===== config.mk =====
export PLATFORM = asap7
export DESIGN_NAME = arb_grant_stage
export DESIGN_NICKNAME = d
export VERILOG_FILES = /design/src/rtl/arb_pkg.sv /design/src/rtl/sync_fifo.sv /design/src/rtl/arb_grant_stage.sv
export SDC_FILE = /design/constraint.sdc
export NUM_CORES = 1
export LEC_CHECK = 0
export BUFFER_PORTS_ARGS = -buffer_cell BUFx2_ASAP7_75t_R
export CAP_MARGIN = 20
export CORE_MARGIN = 1.2
export CORE_UTILIZATION = 60
export CORNER = WC
export CTS_CLUSTER_DIAMETER = 50
export DETAILED_ROUTE_END_ITERATION = 8
export PLACE_DENSITY = 0.87
export SYNTH_ARGS = -nofsm -noshare
export SYNTH_HDL_FRONTEND = slang
export SYNTH_SLANG_ARGS = --single-unit

===== constraint.sdc =====
# times in ps, capacitances in fF
create_clock -name clk -period 880 [get_ports clk]
set_input_delay 0 -clock clk [delete_from_list [all_inputs] [get_ports clk]]
set_output_delay 0 -clock clk [all_outputs]
set_load 2 [all_outputs]

===== src/rtl/arb_pkg.sv =====
// Shared definitions for the 3-channel arbiter and its downstream grant stage.
package arb_pkg;

  localparam int NCH = 3;

  typedef logic [1:0] ch_id_t;

  // Index of the set bit in a one-hot channel vector; 0 for an all-zero vector.
  function automatic ch_id_t onehot_to_idx(input logic [2:0] v);
    ch_id_t idx;
    idx = 2'd0;
    case (v)
      3'b010:  idx = 2'd1;
      3'b100:  idx = 2'd2;
      default: idx = 2'd0;
    endcase
    return idx;
  endfunction

  // True when the vector has at most one bit set.
  function automatic bit is_onehot0(input logic [2:0] v);
    return (v & (v - 3'd1)) == 3'b000;
  endfunction

endpackage


===== src/rtl/sync_fifo.sv =====
// Small synchronous FIFO with the head entry read straight out of the storage
// registers, so valid/head/count never depend combinationally on push or pop.
// The caller must not push when full nor pop when empty.
module sync_fifo #(
  parameter int W     = 10,
  parameter int DEPTH = 2
) (
  input  logic                   clk,
  input  logic                   rst_n,
  input  logic                   push,
  input  logic [W-1:0]           push_data,
  input  logic                   pop,
  output logic                   valid,
  output logic [W-1:0]           head,
  output logic [$clog2(DEPTH):0] count
);

  localparam int AW = $clog2(DEPTH);
  localparam logic [AW:0] CNT_ONE = 1;

  logic [AW-1:0] wr_ptr;
  logic [AW-1:0] rd_ptr;
  logic [W-1:0]  mem [DEPTH];

  // Pointers, occupancy and storage; storage is cleared so the head reads 0 after reset.
  always_ff @(posedge clk or negedge rst_n) begin
    if (!rst_n) begin
      wr_ptr <= '0;
      rd_ptr <= '0;
      count  <= '0;
      for (int i = 0; i < DEPTH; i++) mem[i] <= '0;
    end else begin
      if (push) begin
        mem[wr_ptr] <= push_data;
        wr_ptr      <= wr_ptr + AW'(1);
      end
      if (pop) rd_ptr <= rd_ptr + AW'(1);
      case ({push, pop})
        2'b10:   count <= count + CNT_ONE;
        2'b01:   count <= count - CNT_ONE;
        default: count <= count;
      endcase
    end
  end

  assign valid = (count != '0);
  assign head  = mem[rd_ptr];

endmodule


===== src/rtl/arb_grant_stage.sv =====
// Consumer side of the 3-channel round-robin arbiter. Requests are only
// forwarded while the output FIFO has room; a legal grant accepts that
// channel's payload in the same cycle and queues it with its channel id.
//
// Handshakes: a channel transfer happens in a cycle where ch_valid[i] and
// ch_ready[i] are both high; an output transfer happens in a cycle where
// out_valid and out_ready are both high. ch_valid must not depend on ch_ready.
module arb_grant_stage
  import arb_pkg::*;
#(
  parameter int DW    = 8,
  parameter int DEPTH = 2,
  parameter int CW    = 16
) (
  input  logic              clk,
  input  logic              rst_n,
  input  logic [2:0]        ch_valid,
  input  logic [3*DW-1:0]   ch_data,
  output logic [2:0]        ch_ready,
  output logic [2:0]        arb_req,
  input  logic [2:0]        arb_grant,
  output logic              out_valid,
  output logic [DW-1:0]     out_data,
  output logic [1:0]        out_ch,
  input  logic              out_ready,
  input  logic              cnt_clr,
  output logic [3*CW-1:0]   grant_cnt,
  output logic              grant_err
);

  localparam int CNTW = $clog2(DEPTH) + 1;

  logic [CNTW-1:0] count;
  logic            space;
  logic            grant_legal;
  logic            push;
  logic            pop;
  ch_id_t          push_idx;
  logic [DW-1:0]   sel_data;
  logic [DW+1:0]   head;
  logic [CW-1:0]   cnt_q [NCH];

  // Space is judged on the registered count only, so a pop in a full cycle
  // does not reopen requests until the following cycle.
  assign space   = (count < CNTW'(DEPTH));
  assign arb_req = ch_valid & {NCH{space}};

  // A grant is legal when empty or one-hot inside the current request vector.
  assign grant_legal = is_onehot0(arb_grant) && ((arb_grant & ~arb_req) == 3'b000);
  assign push        = grant_legal && (arb_grant != 3'b000);
  assign ch_ready    = push ? arb_grant : 3'b000;
  assign push_idx    = onehot_to_idx(arb_grant);
  assign pop         = out_valid & out_ready;

  // Select the granted channel's payload.
  always_comb begin
    sel_data = ch_data[DW-1:0];
    case (push_idx)
      2'd1:    sel_data = ch_data[2*DW-1:DW];
      2'd2:    sel_data = ch_data[3*DW-1:2*DW];
      default: sel_data = ch_data[DW-1:0];
    endcase
  end

  sync_fifo #(
    .W     (DW + 2),
    .DEPTH (DEPTH)
  ) u_fifo (
    .clk       (clk),
    .rst_n     (rst_n),
    .push      (push),
    .push_data ({push_idx, sel_data}),
    .pop       (pop),
    .valid     (out_valid),
    .head      (head),
    .count     (count)
  );

  assign out_ch   = head[DW+1:DW];
  assign out_data = head[DW-1:0];

  // Per-channel accepted-transfer counters; clear wins over a coincident push.
  always_ff @(posedge clk or negedge rst_n) begin
    if (!rst_n) begin
      for (int i = 0; i < NCH; i++) cnt_q[i] <= '0;
    end else begin
      for (int i = 0; i < NCH; i++) begin
        if (cnt_clr)
          cnt_q[i] <= '0;
        else if (push && arb_grant[i] && (cnt_q[i] != {CW{1'b1}}))
          cnt_q[i] <= cnt_q[i] + CW'(1);
      end
    end
  end

  for (genvar g = 0; g < NCH; g++) begin : g_cnt_out
    assign grant_cnt[g*CW +: CW] = cnt_q[g];
  end

  // Sticky flag for any non-zero grant that is not legal; cleared only by reset.
  always_ff @(posedge clk or negedge rst_n) begin
    if (!rst_n)
      grant_err <= 1'b0;
    else if ((arb_grant != 3'b000) && !grant_legal)
      grant_err <= 1'b1;
  end

endmodule


==> results.ini, run 1 <==
[synth]
synth.top_cells.by_count = INVx1 (80), DFFASRHQNx1 (73), AND2x2 (29)
synth.most_common_cell = INVx1
synth_area_leader_cell = DFFASRHQNx1
yosys_warnings = 1
ys_ff_latch = 73
ys_async_sr_fraction_pct = 100.0
ys_top_cells_by_area = DFFASRHQNx1 (45%), INVx1 (5.6%), XNOR2x2 (4.6%), OA21x2 (4.3%), AND2x2 (4.1%)
synth_area_per_cell_sq_um = 0.1369
syn_area_sq_um = 62.17
ys_types = 33
synth-seq-area-share_pct = 44.51
ys.flop_type = DFFASRHQNx1
postSynthCellCount = 454
synth_top_area_share_pct = 44.51

[min_path]
hp-start = cnt_clr
hold_path_class = in2reg

[clock_network]
cts_made_buffers = 9
postCtsSetupRepairBufs = 0
cts_root_buf = BUFx2
clk_pin_slew_ps = 54
ctsHoldBuffers = 35
clk_latency_ps = 99
cts_tree = built
cts_max_path_buffers = 2
cts_max_level = 3
clkSinkCount = 73

[drt]
num_vias = 4989
vias_per_cell = 6.881
drt_drc_violations_left = 0
drt_iter0_drc = 180
ant_nets = 0
drt_wl_total_um = 1332
wire_per_inst_um = 1.837
dr.pass1.iters = 4

[placement]
dp_hpwl_um = 963.1
dp.cells = 674
routabilityCongestion = 0.5522
placed_area_sq_um = 72.59
portBuffers = 99

[timing]
fmax_ghz = 1.888
finalSetupViolCount = 0
finalHoldViolations = 0
period_share_pct = 60.19
finalMaxSlewViolations = 0
slew_headroom_pct = 22.27
tns_ps = 0
timing.hold.ws_ps = 10.80
tightest_slew_ps = 248.7
layout_min_cycle_time_ps = 529.7
finClkSkew_ps = 9.814
rsz0062_at_grt = no

[power_and_ir_drop]
netSwitchingFraction_pct = 37.29
p_int_w = 0.0001330
power.total_w = 0.0002134
power.switching_w = 0.00007960
p_leak_nw = 818.4
p_comb_share_pct = 40.1
seq_power_share_pct = 39.6
ir_drop_uv = 1596
power.share.clock_pct = 20.3
cellPowerDensity_nw_per_um2 = 2785

[setup_path]
critPathMostFrequentCell = OR5x1
crit_chain = OR5x1, OR4x1, OAI21x1, OR5x1, AND3x2
worst_ep_required_time_ps = 951
critPathArrivalTime_ps = 601
worstReg2RegStart = grant_cnt[33]$_DFFE_PN0P_
cp_num_buf_inv = 0
critPathMaxStageDelay_ps = 126
critPathCaptureType = register
slowest_stage = DFFASRHQNx1
cp_max_fo = 10
start_kind = register
criticalPathCategory = reg2reg
cpLargestDelayFamily = simple AND/OR/NAND/NOR gates
startpoint = grant_cnt[33]$_DFFE_PN0P_

[floorplan]
coreArea_sq_um = 100.9
rows = 37
num_io_pins = 100
dieArea_sq_um = 158.2
die_h_um = 12.58
initial_core_util_pct = 61.63
die-width_um = 12.58

[status]
status = completed

[cells_and_area]
multi_input_area_sq_um = 28.56
diodes = 0
ff_latch_area_sq_um = 27.67
fill_cells = 514
syn2layout_area_growth_pct = 23.29
fin_nets = 681
fin_area_sq_um = 76.65
drive_above_1_share_pct = 37.17
finalNonFillerCells = 725

[global_route]
grt-ovfl-total = 0
grt_max_degree = 42
grt_pass1_wl_um = 2164
grt_usage_pct = 10.16
grt_pass1_vias = 4549

[job]
drv_cap = 0

## cell usage in the layout, fill, tap and decap left out, types with 2 or more instances in the layout
| cell type | netlist | final |
|---|---|---|
| INVx3 | 0 | 2 |
| NAND3x1 | 5 | 5 |
| AO21x1 | 22 | 22 |
| AND2x2 | 29 | 29 |
| OR4x1 | 19 | 19 |
| OR2x2 | 6 | 6 |
| AND3x1 | 28 | 28 |
| NAND2x1 | 20 | 20 |
| AND4x1 | 17 | 17 |
| NOR3x1 | 4 | 4 |
| XNOR2x2 | 18 | 18 |
| AOI21x1 | 6 | 6 |
| OR3x1 | 15 | 15 |
| OAI21x1 | 8 | 8 |
| OR5x1 | 9 | 9 |
| INVx4 | 0 | 2 |
| AO221x1 | 8 | 8 |
| OA211x2 | 8 | 8 |
| BUFx2 | 20 | 145 |
| TIEHIx1 | 1 | 73 |
| INVx1 | 80 | 80 |
| XNOR2x1 | 2 | 2 |
| NOR2x1 | 12 | 12 |
| AND5x1 | 3 | 3 |
| DFFASRHQNx1 | 73 | 73 |
| OA21x2 | 26 | 26 |
## per-stage QoR
step,setup slack [ps],util (%)
CTS,350.4,75.91
floorplan,396.4,-
global route,332.1,75.98
finish,350.3,75.98
global placement,372.5,71.96
detailed placement,359.1,71.96
## logic make-up after synthesis
group / after synthesis / share of synthesized area [%]
flip-flops: 73 / 44.51
AO/OA/AOI/OAI: 83 / 14.61
other: 1 / 0.07036
AND/OR/NAND/NOR: 168 / 26.13
XOR/XNOR: 20 / 5.206
buffers and inverters: 109 / 9.475
## worst reg2reg max path, delay by kind of cell, from the launching register on
| family | cells | stage delay [ps] |
|---|---|---|
| simple gates | 4 | 296 |
| flops | 1 | 126 |
| compound gates | 1 | 83 |
## state kept, by name (all words and copies together), names as in the netlist
signal and cells:
u_fifo.mem 20, u_fifo.wr_ptr 1, grant_cnt 48, u_fifo.count 2
u_fifo.rd_ptr 1, grant_err 1
## area by class of cell
class                      instances  share of cell area, %
clock buffer                      11                  1.351
tie                               73                  4.166
sequential                        73                  36.10
timing repair buffer             138                  13.24
inverter                          81                  4.641
clock inverter                     4                 0.4185
tap                               74                  2.815
multi-input combinational        271                  37.26
## final timing paths
kind	slack, ps	cells after the start	endpoint
worst max register to register	350	5	grant_cnt[41]$_DFFE_PN0P_
worst max-delay path	350	5	grant_cnt[41]$_DFFE_PN0P_
min in group asynchronous	13	6	grant_cnt[7]$_DFFE_PN0P_
worst min register to register	82	1	grant_err$_DFFE_PN0P_
max in group asynchronous	791	5	grant_cnt[27]$_DFFE_PN0P_
worst min-delay path	11	5	grant_cnt[6]$_DFFE_PN0P_
## power groups by stage
stage	sequential, W	combinational, W	clock, W
after floorplan	0.0000812	0.0000676	0
after global placement	0.0000857	0.0000810	0
after detailed placement	0.0000860	0.0000818	0
after CTS	0.0000843	0.0000855	0.0000438
after global routing	0.0000852	0.0000894	0.0000470
final	0.0000846	0.0000855	0.0000433
## layer usage
| layer | vias up | share of wire [%] | wire length, um | global-route usage (%) |
|---|---|---|---|---|
| M7 | - | 0 | 0 | 0 |
| M4 | 79 | 13 | 174 | 3.364 |
| M3 | 427 | 49 | 659 | 20.40 |
| M2 | 2644 | 33 | 441 | 22.42 |
| M1 | 1839 | - | - | - |
| M6 | 0 | 0 | 0 | 0 |
| M5 | 0 | 4.4 | 58 | 3.667 |
(Power assumes the default switching activity.)
==> inputs of run 2 (changes only) <==
--- a/config.mk
+++ b/config.mk
@@ -5,14 +5,15 @@
 export SDC_FILE = /design/constraint.sdc
 export NUM_CORES = 1
 export LEC_CHECK = 0
+export ABC_AREA = 1
 export BUFFER_PORTS_ARGS = -buffer_cell BUFx2_ASAP7_75t_R
 export CAP_MARGIN = 20
 export CORE_MARGIN = 1.2
-export CORE_UTILIZATION = 60
+export CORE_UTILIZATION = 52
 export CORNER = WC
 export CTS_CLUSTER_DIAMETER = 50
 export DETAILED_ROUTE_END_ITERATION = 8
-export PLACE_DENSITY = 0.87
+export PLACE_DENSITY = 0.79
 export SYNTH_ARGS = -nofsm -noshare
 export SYNTH_HDL_FRONTEND = slang
 export SYNTH_SLANG_ARGS = --single-unit
==> constraint.sdc (replaced) <==
# times in ps, capacitances in fF
create_clock -name clk -period 440 [get_ports clk]
set_input_delay 0 -clock clk [delete_from_list [all_inputs] [get_ports clk]]
set_output_delay 0 -clock clk [all_outputs]
set_load 2 [all_outputs]
==> run 2 against run 1 <==
Sequential share of layout area fell by 7.1 points. Critical endpoint is now u_fifo.mem[12]$_DFFE_PN0P_. Non-clock buffer count up 58. Clock-buffer cell count rose by 3. Fmax grew 24%. Via count up 14%.
==> results.ini, run 2 <==
[timing]
timing.hold.ws_ps = 2.962
finalHoldViolations = 0
worst_slack_ps = 12.89
fmax_ghz = 2.341
tns_ps = 0
tightest_slew_ps = 229.2
finalSetupViolCount = 0
slew_headroom_pct = 28.36
finalMaxSlewViolations = 0
finClkSkew_ps = 6.171
period_share_pct = 97.07
layout_min_cycle_time_ps = 427.1
rsz0062_at_grt = yes

[power_and_ir_drop]
p_leak_nw = 1020
seq_power_share_pct = 33.4
p_comb_share_pct = 44.5
power.share.clock_pct = 22.1
power.switching_w = 0.0001981
power.total_w = 0.0004951
cellPowerDensity_nw_per_um2 = 5198
netSwitchingFraction_pct = 40.01
ir_drop_uv = 3325
p_int_w = 0.0002960

[synth]
synth.most_common_cell = NAND2x1
synth-compound-area-share_pct = 20.87
synth.top_cells.by_count = NAND2x1 (96), INVx1 (92), OAI21x1 (78)
ys_top_cells_by_area = DFFASRHQNx1 (37%), OAI21x1 (12%), NAND2x1 (11%), NOR2x1 (6.0%), INVx1 (5.4%)
ys_types = 30
synth_area_leader_cell = DFFASRHQNx1
synth_comb_area_leader = simple AND/OR/NAND/NOR gates
synth-simple-area-share_pct = 27.71
synth_xor_area_share_pct = 5.800
postSynthCellCount = 561
syn_area_sq_um = 74.66
yosys_warnings = 1
ys.flop_type = DFFASRHQNx1
synthAdderAreaFrac_pct = 0
ys_ff_latch = 73
synth-seq-area-share_pct = 37.06
ys_async_sr_fraction_pct = 100.0
synth_area_per_cell_sq_um = 0.1331
synth_top_area_share_pct = 37.06

[clock_network]
cts_tree = built
cts_made_buffers = 9
cts_max_level = 3
clkSinkCount = 73
cts_root_buf = BUFx4
clk_pin_slew_ps = 33
clk_latency_ps = 92
cts_max_path_buffers = 2

[drt]
drt_iter0_drc = 147
vias_per_cell = 6.218
num_vias = 5665
ant_nets = 0
drt_wl_total_um = 1529
dr.pass1.iters = 4
wire_per_inst_um = 1.678
drt_drc_violations_left = 0

[cells_and_area]
diodes = 0
multi_input_area_sq_um = 40.72
fill_cells = 737
syn2layout_area_growth_pct = 27.57
fin_nets = 855
ff_latch_area_sq_um = 27.67
drive_above_1_share_pct = 35.39
final_common_cell = BUFx2
finalNonFillerCells = 911
layout_common_cells = BUFx2 (186), NAND2x1 (94), INVx1 (91)
largest_reg_flops = 48

[placement]
dp.cells = 836
routabilityCongestion = 0.5621
dp_slack_ps = 4.880
portBuffers = 99
dp_hpwl_um = 1152

[global_route]
grt-ovfl-total = 0
grt_max_degree = 41
grt_usage_pct = 9.255
grt_pass1_wl_um = 2535
grt_pass1_vias = 5373

[job]
drv_cap = 0

[status]
status = completed

[setup_path]
critPathCaptureType = register
start_kind = register
crit_chain = NAND2x1, OAI21x1, OAI21x1, INVx1, OAI21x1, INVx2, NAND2x2, OAI21x1
critPathMaxStageDelay_ps = 117
critPathArrivalTime_ps = 484
criticalPathCategory = reg2reg
cpLargestDelayFamily = compound AO/OA/AOI/OAI gates
slowest_stage = DFFASRHQNx1
cp_max_fo = 10
cp_num_buf_inv = 2
critPathMostFrequentCell = OAI21x1
worst_ep_required_time_ps = 497
ff2ff_setup_slack_ps = 13

[floorplan]
initial_core_util_pct = 53.89
rows = 43
num_io_pins = 100
die_h_um = 14.38
coreArea_sq_um = 138.6
die-width_um = 14.38
dieArea_sq_um = 206.8

[min_path]
hold_path_class = in2reg

==> run 2: stage by stage <==
stage,cell area (sq um),utilization [%]
final,95.25,68.75
after global routing,95.25,68.75
after CTS,94.60,68.27
after detailed placement,88.82,64.11
after global placement,88.82,64.11
after floorplan,77.81,-
==> run 2: final timing paths <==
kind | from | to | cells past startpoint
setup / recovery | u_fifo.count[1]$_DFFE_PN0P_ | u_fifo.mem[12]$_DFFE_PN0P_ | 8
hold / removal | arb_grant[0] | u_fifo.mem[19]$_DFFE_PN0P_ | 6
setup reg to reg | u_fifo.count[1]$_DFFE_PN0P_ | u_fifo.mem[12]$_DFFE_PN0P_ | 8
hold reg to reg | grant_cnt[13]$_DFFE_PN0P_ | grant_cnt[13]$_DFFE_PN0P_ | 1
max in group asynchronous | rst_n | u_fifo.rd_ptr$_DFFE_PN0P_ | 5
min in group asynchronous | rst_n | grant_cnt[46]$_DFFE_PN0P_ | 5
==> run 2: kinds of logic (layout without fill, tap and decap cells) <==
family / count (synthesis) / in the layout
DFF: 73 / 73
other: 1 / 73
AOI/OAI and AO/OA: 139 / 139
xor gates and xnor gates: 27 / 27
and+or+nand+nor: 203 / 203
buffers and inverters: 118 / 310
==> run 2: cell type report <==
type | instances | area share (%)
multi-input cells | 369 | 42.75
clock inverters | 1 | 0.07653
inverters | 99 | 4.699
repair buffers | 196 | 15.60
flip-flops and latches | 73 | 29.05
well taps | 86 | 2.633
clock buffers | 14 | 1.837
tie cells | 73 | 3.352
==> run 2: what timing repair did <==
item / CTS / global route
setup endpoints to repair: 1 / 25
pin swaps: 1 / 7
setup buffers: 2 / 6
endpoints found under the hold margin: 67 / 0
resized for setup: 0 / 7
hold buffers: 52 / 0
==> run 2: worst register-to-register path, stage delays in order, from the launching register on <==
cell,delay [ps]
DFFASRHQNx1,117
NAND2x1,31
OAI21x1,30
OAI21x1,40
INVx1,33
OAI21x1,30
INVx2,31
NAND2x2,44
OAI21x1,36
==> run 2: metal layers <==
metal / track usage, % / routed length (um) / vias up
M6: 0 / 0 / 0
M7: 0 / 0 / -
M2: 20.21 / 546 / 3064
M3: 18.76 / 760 / 357
M4: 3.414 / 172 / 58
M5: 2.893 / 50 / 0
M1: - / - / 2186
==> run 2: power groups by stage <==
stage / clock network, W / registers (W) / logic (W)
floorplan: 0 / 0.000168 / 0.000162
global placement: 0 / 0.000168 / 0.000209
detailed placement: 0 / 0.000169 / 0.000211
CTS: 0.000111 / 0.000166 / 0.000221
global route: 0.000116 / 0.000167 / 0.000234
finish: 0.000109 / 0.000165 / 0.000220
==> inputs of run 3 (changes only) <==
--- a/config.mk
+++ b/config.mk
@@ -8,12 +8,12 @@
 export ABC_AREA = 1
 export BUFFER_PORTS_ARGS = -buffer_cell BUFx2_ASAP7_75t_R
 export CAP_MARGIN = 20
-export CORE_MARGIN = 1.2
 export CORE_UTILIZATION = 52
 export CORNER = WC
 export CTS_CLUSTER_DIAMETER = 50
 export DETAILED_ROUTE_END_ITERATION = 8
-export PLACE_DENSITY = 0.79
+export PLACE_DENSITY = 0.84
+export SETUP_SLACK_MARGIN = 40.0
 export SYNTH_ARGS = -nofsm -noshare
 export SYNTH_HDL_FRONTEND = slang
 export SYNTH_SLANG_ARGS = --single-unit
==> run 3 against run 2 <==
Clock-buffer cell count decreased by 1. Clock power decreased by 5%. Die area decreased by 5.5%. Clock skew about the same. Largest power group unchanged.
==> results.ini, run 3 (synthesis gave the netlist of run 2 again) <==
[floorplan]
die-width_um = 13.98
dieArea_sq_um = 195.5
rows = 44
num_io_pins = 100
coreArea_sq_um = 141.8
initial_core_util_pct = 52.66
die_h_um = 13.98

[global_route]
grt_usage_pct = 10.11
grt-ovfl-total = 0
grt_pass1_wl_um = 2569
grt_max_degree = 47
grt_pass1_vias = 5558

[drt]
num_vias = 5710
wire_per_inst_um = 1.670
ant_nets = 0
drt_iter0_drc = 169
vias_per_cell = 6.153
dr.pass1.iters = 4
drt_wl_total_um = 1550
drt_drc_violations_left = 0

[power_and_ir_drop]
cellPowerDensity_nw_per_um2 = 5091
p_leak_nw = 1064
power.share.clock_pct = 20.7
p_int_w = 0.0002937
ir_drop_uv = 2454
seq_power_share_pct = 33.0
p_comb_share_pct = 46.3
power.switching_w = 0.0002065
netSwitchingFraction_pct = 41.20

[placement]
routabilityCongestion = 0.5610
dp_hpwl_um = 1128
dp_slack_ps = 6.178
portBuffers = 99
dp.cells = 832

[timing]
finClkSkew_ps = 6.174
layout_min_cycle_time_ps = 430.4
finalMaxSlewViolations = 0
finalSetupViolCount = 0
finalHoldViolations = 0
slew_headroom_pct = 40.74
period_share_pct = 97.82
tightest_slew_ps = 189.6
rsz0062_at_grt = yes
fmax_ghz = 2.323
worst_slack_ps = 9.606

[clock_network]
cts_tree = built
cts_max_level = 3
clk_latency_ps = 94
cts_root_buf = BUFx4
cts_max_path_buffers = 2
clk_pin_slew_ps = 34
clkSinkCount = 73
cts_made_buffers = 9

[setup_path]
criticalPathCategory = reg2reg
critPathArrivalTime_ps = 497
reg2reg_depth = 9
worst_ep_required_time_ps = 506
cp_max_fo = 5
start_kind = register
worstReg2RegStart = u_fifo.count[1]$_DFFE_PN0P_
startpoint = u_fifo.count[1]$_DFFE_PN0P_
critPathCaptureType = register

[cells_and_area]
diodes = 0
layout_common_cells = BUFx2 (187), INVx1 (88), NAND2x1 (78), OAI21x1 (78)
finalNonFillerCells = 928
final_common_cell = BUFx2
syn2layout_area_growth_pct = 31.87
drive_above_1_share_pct = 39.29
largest_reg_flops = 48
fin_nets = 870

[min_path]
hp-start = arb_grant[2]
hold_path_depth = 5
hold_path_class = in2reg

[status]
status = completed

[job]
drv_cap = 0

run 3: area by class of cell:
| class | count | area (sq um) |
|---|---|---|
| Clock buffer | 13 | 1.516 |
| Clock inverter | 2 | 0.1458 |
| Fill cell | 695 | 43.32 |
| Inverter | 99 | 4.534 |
| Multi-Input combinational cell | 371 | 42.40 |
| Sequential cell | 73 | 27.67 |
| Tap cell | 88 | 2.566 |
| Tie cell | 73 | 3.193 |
| Timing Repair Buffer | 209 | 16.43 |
run 3: per-layer routing:
layer	track usage, %	routed length (um)
M3	21.69	832
M2	20.75	512
M7	0	0
M4	3.186	149
M6	0	0
M5	3.391	55
run 3: timing repair:
action | CTS | global route
setup buffers | 13 | 8
gates cloned | 4 | 0
hold endpoints to repair | 74 | 1
hold buffers | 55 | 1
endpoints found under the setup margin | 70 | 78
pin swaps | 28 | 19
run 3: power by group through the flow:
| stage | combinational (W) | clock [W] | sequential, W |
|---|---|---|---|
| 2_1_floorplan | 0.000164 | 0 | 0.000168 |
| 3_3_place_gp | 0.000206 | 0 | 0.000168 |
| 3_5_place_dp | 0.000209 | 0 | 0.000169 |
| 4_1_cts | 0.000229 | 0.000104 | 0.000166 |
| 5_1_grt | 0.000244 | 0.000110 | 0.000167 |
| 6_report | 0.000232 | 0.000104 | 0.000166 |
run 3: path summary, 6_finish.rpt:
path                                          endpoint  slack, ps
max                        u_fifo.count[1]$_DFFE_PN0P_         10
min                          u_fifo.mem[6]$_DFFE_PN0P_         11
max reg2reg                u_fifo.count[1]$_DFFE_PN0P_         10
min reg2reg                  grant_cnt[14]$_DFFE_PN0P_         80
max in group asynchronous    grant_cnt[17]$_DFFE_PN0P_        340
min in group asynchronous    grant_cnt[27]$_DFFE_PN0P_         21
run 3: per-stage QoR:
stage	area, sq um	hold WS (ps)	power, W	TNS [ps]	utilization, %
after floorplan	79.32	-28.25	0.0003319	0	-
after global placement	89.71	49.43	0.0003742	0	63.28
after detailed placement	89.71	50.71	0.0003787	0	63.28
after CTS	97.31	0.03569	0.0004990	0	68.63
after global routing	98.46	7.224	0.0005207	-41.19	69.45
final	98.46	11.34	0.0005013	0	69.45
run 3: worst max-delay path: stages, from the launching register on:
cell and delay [ps]:
DFFASRHQNx1 124, NAND2x2 26, OAI21x1 30, OAI21x1 45, INVx2 25, OAI21x1 40
INVx3 42, BUFx3 37, NAND2x1 13, AOI22x1 20
